### src/rtl/load_store_unit.sv
// Load/store unit: single-outstanding byte/half/word accesses against a
// word-addressed, synchronous-read data memory; sub-word stores use read-modify-write.
module load_store_unit #(
  parameter int WORD_ADDR_BITS = 3
) (
  input  logic        clk,
  input  logic        reset,
  input  logic        req_valid,
  output logic        req_ready,
  input  logic        req_write,
  input  logic [1:0]  req_size,
  input  logic        req_unsigned,
  input  logic [31:0] req_addr,
  input  logic [31:0] req_wdata,
  output logic        resp_valid,
  output logic [31:0] resp_rdata,
  output logic        resp_error,
  output logic [31:0] mem_address,
  output logic [31:0] mem_write_data,
  output logic        mem_read,
  output logic        mem_write,
  input  logic [31:0] mem_read_data,
  output logic [2:0]  dbg_state
);

  typedef enum logic [2:0] {
    IDLE       = 3'd0,
    RD_ISSUE   = 3'd1,
    RD_CAPTURE = 3'd2,
    RMW_ISSUE  = 3'd3,
    RMW_MERGE  = 3'd4,
    WRITE      = 3'd5,
    RESP       = 3'd6
  } state_t;

  state_t                    state_q, state_d;
  logic [WORD_ADDR_BITS-1:0] widx_q;
  logic [1:0]                off_q;
  logic [1:0]                size_q;
  logic                      unsigned_q;
  logic [15:0]               lane_q;
  logic [31:0]               wword_q;
  logic [31:0]               rdata_q;
  logic                      err_q;

  logic        accept;
  logic        req_err;
  logic [31:0] load_val;
  logic [31:0] merge_word;
  logic [7:0]  byte_sel;
  logic [15:0] half_sel;

  // Handshake: a request transfers on a cycle where req_valid && req_ready.
  assign accept  = req_valid && req_ready;
  assign req_err = (req_size == 2'b11)
                || (req_size == 2'b01 && req_addr[0])
                || (req_size == 2'b10 && req_addr[1:0] != 2'b00)
                || (|req_addr[31:WORD_ADDR_BITS+2]);

  assign req_ready      = !reset && (state_q == IDLE);
  assign mem_read       = !reset && (state_q == RD_ISSUE || state_q == RMW_ISSUE);
  assign mem_write      = !reset && (state_q == WRITE);
  assign resp_valid     = !reset && (state_q == RESP);
  assign resp_error     = resp_valid && err_q;
  assign resp_rdata     = rdata_q;
  assign mem_address    = {{(32-WORD_ADDR_BITS){1'b0}}, widx_q};
  assign mem_write_data = wword_q;
  assign dbg_state      = state_q;

  // Little-endian lane extraction and merge against the fetched word.
  always_comb begin
    byte_sel   = mem_read_data[{off_q, 3'b000} +: 8];
    half_sel   = mem_read_data[{off_q[1], 4'b0000} +: 16];
    load_val   = mem_read_data;
    merge_word = mem_read_data;
    case (size_q)
      2'b00: begin
        load_val = unsigned_q ? {24'h0, byte_sel} : {{24{byte_sel[7]}}, byte_sel};
        merge_word[{off_q, 3'b000} +: 8] = lane_q[7:0];
      end
      2'b01: begin
        load_val = unsigned_q ? {16'h0, half_sel} : {{16{half_sel[15]}}, half_sel};
        merge_word[{off_q[1], 4'b0000} +: 16] = lane_q;
      end
      default: ;
    endcase
  end

  always_comb begin
    state_d = state_q;
    case (state_q)
      IDLE: begin
        if (accept) begin
          if (req_err)                state_d = RESP;
          else if (!req_write)        state_d = RD_ISSUE;
          else if (req_size == 2'b10) state_d = WRITE;
          else                        state_d = RMW_ISSUE;
        end
      end
      RD_ISSUE:   state_d = RD_CAPTURE;
      RD_CAPTURE: state_d = RESP;
      RMW_ISSUE:  state_d = RMW_MERGE;
      RMW_MERGE:  state_d = WRITE;
      WRITE:      state_d = RESP;
      RESP:       state_d = IDLE;
      default:    state_d = IDLE;
    endcase
  end

  always_ff @(posedge clk) begin
    if (reset) begin
      state_q    <= IDLE;
      widx_q     <= '0;
      off_q      <= 2'b00;
      size_q     <= 2'b00;
      unsigned_q <= 1'b0;
      lane_q     <= 16'h0;
      wword_q    <= 32'h0;
      rdata_q    <= 32'h0;
      err_q      <= 1'b0;
    end else begin
      state_q <= state_d;
      case (state_q)
        IDLE: begin
          if (accept) begin
            widx_q     <= req_addr[WORD_ADDR_BITS+1:2];
            off_q      <= req_addr[1:0];
            size_q     <= req_size;
            unsigned_q <= req_unsigned;
            lane_q     <= req_wdata[15:0];
            wword_q    <= req_wdata;
            err_q      <= req_err;
            // rdata only changes as a response is launched
            if (req_err) rdata_q <= 32'h0;
          end
        end
        RD_CAPTURE: rdata_q <= load_val;
        RMW_MERGE:  wword_q <= merge_word;
        WRITE:      rdata_q <= 32'h0;
        default: ;
      endcase
    end
  end

endmodule

### config.mk
export PLATFORM = ihp-sg13g2
export DESIGN_NAME = load_store_unit
export DESIGN_NICKNAME = d
export VERILOG_FILES = /design/src/rtl/load_store_unit.sv
export SDC_FILE = /design/constraint.sdc
export NUM_CORES = 1
export LEC_CHECK = 0
export BUFFER_PORTS_ARGS = -buffer_cell sg13g2_buf_2
export CORE_UTILIZATION = 30
export CTS_CLUSTER_DIAMETER = 80
export DETAILED_ROUTE_END_ITERATION = 12
export PLACE_DENSITY = 0.55
export SYNTH_ARGS = -nofsm -noshare
export SYNTH_HDL_FRONTEND = slang
export SYNTH_SLANG_ARGS = --single-unit
### constraint.sdc
create_clock -name clk -period 1.7 [get_ports clk]
set_input_delay 0.51 -clock clk [delete_from_list [all_inputs] [get_ports clk]]
set_output_delay 0.51 -clock clk [all_outputs]
set_load 0.005 [all_outputs]
==> metrics.txt, run 1 <==
num tapcells 0; Post-Synthesis Cell Area 0.0104 mm2; worst r2r src off_q[1]$_SDFFE_PP0P_; Crit path arrival time 0.99 ns; CTS tree done; Post-CTS Setup Bufs 0; VDD IR max 8.13 mV; Metal3 WL post-DR 13,600 um; worst flop-to-flop path endpoint resp_rdata[6]$_SDFFE_PP0P_; drt initial violations 337; fillers 2,200; RSZ-0062 raised after global routing no; Yosys top cell area share 0.432; CTS Buf Count 17; Clock Latency Late Sink 0.31 ns; Setup TNS Final 0 ns; number of port buffers 177; Core Region 0.0338 mm2; # setup viols final 0; Least-Margin Pin Slew 0.350 ns; Worst Hold Launch mem_write_data[19]$_SDFFE_PP0P_; Period Utilization, post-route 0.885; clock-pin slew on the worst setup and hold paths 0.03 ns; placer congestion estimate 0.600; antenna cells 0; initial antenna violation count 0; worst hold path stage count 2; Area Growth Syn to Fin 30.3%; Crit Path Category reg2out; Yosys cell types 33; Post-DP HPWL 25,500 um; max-cap violations 0; Largest delay share family, worst path simple AND/OR/NAND/NOR gates; worst min-delay path endpoint mem_write_data[19]$_SDFFE_PP0P_; first-pass GRT wire length 43,300 um; hold crit path type reg2reg; grt ovf 0; pins over their slew limit 0; Initial Util 0.309; num ports 207; Yosys Warn Count 1; outcome complete, but fails checks; Reg2Reg Depth 8; Max stage delay on crit path 0.23 ns; DRT Pass-1 Iters 4; vias in the first global route 5,898; DIE AREA 0.0491 mm2; htree depth 4; clk root buf buf_8; ys flop type dfrbpq_1; Max-slew headroom 0.860; Seq/Total Area, Yosys 0.432; CP max stage cell dfrbpq_1; ratio of cells with drive above 1 in the final layout 0.228; Post-DP Area 0.0128 mm2; f_max 0.665 GHz; Max Root-Sink Buffers 2; DRT Metal2 WL 15,800 um; Routed Antenna Nets 0; DR vias 5,442; pin count of the biggest net entering global routing 17; Clock Skews 0.0215 ns; count leader, synth dfrbpq_1; largest area contributor in the netlist dfrbpq_1; max-fanout violation count 1; top cells by area, synth dfrbpq_1 43%, a21o_1 7.9%, o21ai_1 6.5%, nand2b_1 5.0%, mux2_1 4.5%; DIE WIDTH 222 um; kind of start point of the critical path register; post-route cell area 0.0136 mm2; CP cell instances inv_1 -> nand2_2 -> nor2_2 -> and2_1 -> buf_2; Power Density 479 mW/mm2; register cell area after layout 0.00451 mm2; clk sinks 92; fin crit period 1.50 ns; Final #Nets 1,099; Cells after Synth 683; Multi-input gate area 0.00494 mm2; FP Rows 48; Total GRT Usage 0.0804; WL Metal4 453 um; number of synthesized register bits 92; synthesized area per cell 15.3 um2; Wirelength per Cell 29.9 um; Routed WL 29,800 um; Fin. Hold Viols 0; WHS 0.295 ns; Crit. End Element output pin; Lkg Pwr 1320 nW; failing checks max-fanout violations; CP Buf/Inv Count 2; die extent in y 222 um; reg-to-reg slack, setup 0.20 ns; vias per cell 5.45; CP Data Required Time 1.19 ns; Max FO, Critical Path 7; # DRC 0; Post-synth top cells 92 x dfrbpq_1, 75 x o21ai_1, 65 x a21o_1
==> metal layers <==
metal   track usage  share of wire  vias to the layer above
Metal1            -              -                     2944
Metal2        0.194           0.53                     2413
Metal3        0.133           0.46                       85
Metal4            0          0.015                        0
Metal5            0              0                        -
==> worst register-to-register path: stages, from the launching register on <==
cell and delay, ns:
dfrbpq_1 0.28, buf_2 0.16, nor2b_1 0.16, and2_1 0.19, buf_2 0.17, buf_1 0.13
a22oi_1 0.09, a21oi_1 0.10, a21o_1 0.09
==> worst max-delay path by stage <==
stage | end | start | depth (start not counted) | slack, ns
6_report | resp_error | dbg_state[0]$_SDFFE_PP0P_ | 5 | 0.20
5_1_grt | resp_error | dbg_state[0]$_SDFFE_PP0P_ | 5 | 0.02
3_3_place_gp | resp_rdata[29]$_SDFFE_PP0P_ | req_addr[18] | 8 | 0.02
3_5_place_dp | resp_rdata[9]$_SDFFE_PP0P_ | req_addr[10] | 8 | -0.02
2_1_floorplan | resp_rdata[10]$_SDFFE_PP0P_ | req_addr[10] | 6 | 0.20
4_1_cts | resp_error | dbg_state[1]$_SDFFE_PP0P_ | 5 | 0.07
==> placed cells by master, fill, tap and decap left out, drive strengths merged, types with 17 or more instances in the layout <==
cell    count
inv        27
nor3       20
tiehi      92
nand2b     57
a22oi      24
tielo      29
buf       284
a221oi     19
nor2       28
a21o       65
nand2      52
nand3b     17
a21oi      50
mux2       26
dfrbpq     92
o21ai      75
==> report_power, final <==
part	internal [mW]	total [mW]	switching, mW
clock	1.42	2.11	0.687
sequential	3.20	3.29	0.0892
combinational	0.510	1.12	0.605
total	5.13	6.51	1.38
==> state kept, by name, summed over array words and instances (netlist names) <==
name and count:
resp_rdata 32, off_q 2, unsigned_q 1, widx_q 3
err_q 1, lane_q 16, mem_write_data 32, dbg_state 3
size_q 2
==> area by class of cell <==
class | count | area share
multi-input cells | 474 | 0.363
flip-flops and latches | 92 | 0.331
repair buffers | 267 | 0.175
tie cells | 121 | 0.0645
clock buffers | 17 | 0.0551
inverters | 23 | 0.00920
clock inverters | 4 | 0.00160
==> kinds of logic after synthesis <==
family                 Yosys count  share of synthesized area
AOI/OAI and AO/OA              233                      0.240
and+or+nand+nor                215                      0.187
buffers and inverters          115                     0.0950
DFF                             92                      0.432
muxes                           26                     0.0452
other                            2                    0.00139
==> per-stage QoR <==
| stage | setup slack [ns] | instances | util | total power [mW] |
|---|---|---|---|---|
| floorplan | 0.200 | 802 | - | 3.97 |
| global placement | 0.0190 | 977 | 0.380 | 4.43 |
| detailed placement | -0.0193 | 977 | 0.380 | 4.44 |
| CTS | 0.0695 | 998 | 0.402 | 6.56 |
| global route | 0.0158 | 998 | 0.403 | 6.80 |
| finish | 0.196 | 998 | 0.403 | 6.51 |
==> repair_timing <==
action | 4_1_cts | 5_1_grt
hold buffers | 0 | 0
gates resized for setup | 0 | 5
hold endpoints to repair | 0 | 0
setup endpoints to repair | 0 | 2
No activity file was read; power rests on OpenSTA's default activity.
==> inputs of run 2 (changes only) <==
CORE_UTILIZATION = 40   (was 30)
PLACE_DENSITY = 0.69   (was 0.55)
==> metrics.txt, run 2 (synthesized netlist as in run 1, its figures left out) <==
outcome complete, but fails checks; failing checks max-fanout violations; # DRC 0 (unchanged); Core Region 0.0256 mm2 (-24%); Routed WL 28,000 um (-6.2%); clk sinks 92 (unchanged); Routed Antenna Nets 0 (unchanged); RSZ-0062 raised after global routing no; num tapcells 0 (unchanged); CTS tree done; Setup TNS Final 0 ns (unchanged); htree depth 4 (unchanged); Post-DP HPWL 23,500 um (-7.9%); fin crit period 1.54 ns (+0.0387 ns); drt initial violations 301 (-11%); Crit Path Category reg2out; antenna cells 0 (unchanged); pin count of the biggest net entering global routing 17 (unchanged); FP Rows 42 (-13%); non-filler cells, final 990 (-0.80%); Crit. End Element output pin; Post-CTS Setup Bufs 0 (unchanged); most frequent cells in the layout 188 x buf_2, 92 x dfrbpq_1, 92 x tiehi; placer congestion estimate 0.627 (+4.4%); DIE WIDTH 197 um (-11%); Max Root-Sink Buffers 2 (unchanged); WHS 0.297 ns (+0.00208 ns); initial antenna violation count 0 (unchanged); CP Data Required Time 1.19 ns (about the same); max-cap violations 0 (unchanged); Crit path arrival time 1.03 ns (+0.04 ns); Clock Skews 0.00841 ns (-0.0131 ns); Initial Util 0.408 (+0.0988); Wirelength per Cell 28.3 um (-5.4%); # setup viols final 0 (unchanged); CTS Buf Count 17 (unchanged); kind of start point of the critical path register; commonest non-fill, non-tap cell in the layout buf_2; pre-CTS setup slack 0.00500 ns (+0.0243 ns); vias in the first global route 5,891 (-0.12%); Least-Margin Pin Slew 0.495 ns (+0.144 ns); DRT Pass-1 Iters 4 (unchanged); die extent in y 197 um (-11%); Area Growth Syn to Fin 30.0%; max-fanout violation count 1 (unchanged); pins over their slew limit 0 (unchanged); f_max 0.648 GHz (-2.5%); Max FO, Critical Path 7 (unchanged); grt ovf 0 (unchanged); Fin. Hold Viols 0 (unchanged); hold crit path type reg2reg; hold_buf cts 0 (unchanged); ratio of cells with drive above 1 in the final layout 0.224 (-0.00421); clk root buf buf_8; first-pass GRT wire length 42,100 um (-2.8%); Max-slew headroom 0.803 (-0.0576); DIE AREA 0.0386 mm2 (-21%); Total GRT Usage 0.0971 (+0.0168); post-cts resize count 0 (unchanged); Clock Latency Late Sink 0.30 ns (about the same); Power Density 478 mW/mm2 (-0.13%); post-route setup slack 0.157 ns (-0.0387 ns); Total Power 6.49 mW (-0.37%); vias per cell 5.67 (+4.0%); # placed instances 969 (-0.82%); clock-pin slew on the worst setup and hold paths 0.03 ns (about the same); DR vias 5,613 (+3.1%); number of port buffers 177 (unchanged); Period Utilization, post-route 0.908 (+0.0228); Lkg Pwr 822 nW (-38%); VDD IR max 11.3 mV (+39%); Final #Nets 1,091 (-0.73%); num ports 207 (unchanged)
[run 2: cell types whose count changed in the layout (fill, tap and decap cells not counted)]
cell,previous run,this run
nand2b_2,1,0
buf_1,67,62
nand2_1,51,52
nor2_2,2,1
nand2b_1,56,57
nor2_1,26,27
buf_8,7,10
nand2_2,1,0
buf_2,194,188
[run 2: cell type report]
type | instances | area (um2)
fill | 1501 | 12000
multi-input combinational | 474 | 4930
sequential | 92 | 4510
timing repair buffer | 259 | 2370
tie | 121 | 878
clock buffer | 17 | 749
inverter | 23 | 125
clock inverter | 4 | 21.8
[run 2: per-stage QoR]
| stage | area, um2 | util |
|---|---|---|
| floorplan | 11300 | - |
| global placement | 12800 | 0.500 |
| detailed placement | 12800 | 0.500 |
| CTS | 13600 | 0.530 |
| global route | 13600 | 0.530 |
| finish | 13600 | 0.530 |
[run 2: path summary, 6_finish.rpt]
| check | cells after the start | slack (ns) | start | end |
|---|---|---|---|---|
| worst max-delay path | 5 | 0.16 | dbg_state[1]$_SDFFE_PP0P_ | resp_error |
| worst min-delay path | 2 | 0.30 | mem_write_data[14]$_SDFFE_PP0P_ | mem_write_data[14]$_SDFFE_PP0P_ |
| worst max register to register | 8 | 0.25 | off_q[1]$_SDFFE_PP0P_ | resp_rdata[13]$_SDFFE_PP0P_ |
| worst min register to register | 2 | 0.30 | mem_write_data[14]$_SDFFE_PP0P_ | mem_write_data[14]$_SDFFE_PP0P_ |
[run 2: per-layer routing]
layer | track usage | wire (um) | vias to the layer above
Metal5 | 0 | 0 | -
Metal4 | 0.000688 | 927 | 0
Metal3 | 0.159 | 12800 | 142
Metal2 | 0.237 | 14300 | 2542
Metal1 | - | - | 2929
[run 2: worst max-delay path, cell delays in order (launching register included)]
cell	delay [ns]
dfrbpq_1	0.23
buf_1	0.13
nand2_1	0.10
nor2_1	0.09
and2_1	0.11
buf_2	0.07
[run 2: power by group]
group	switching [mW]	total, mW	internal, mW
sequential	0.0894	3.29	3.20
combinational	0.592	1.10	0.504
clock	0.684	2.10	1.42
total	1.37	6.49	5.12
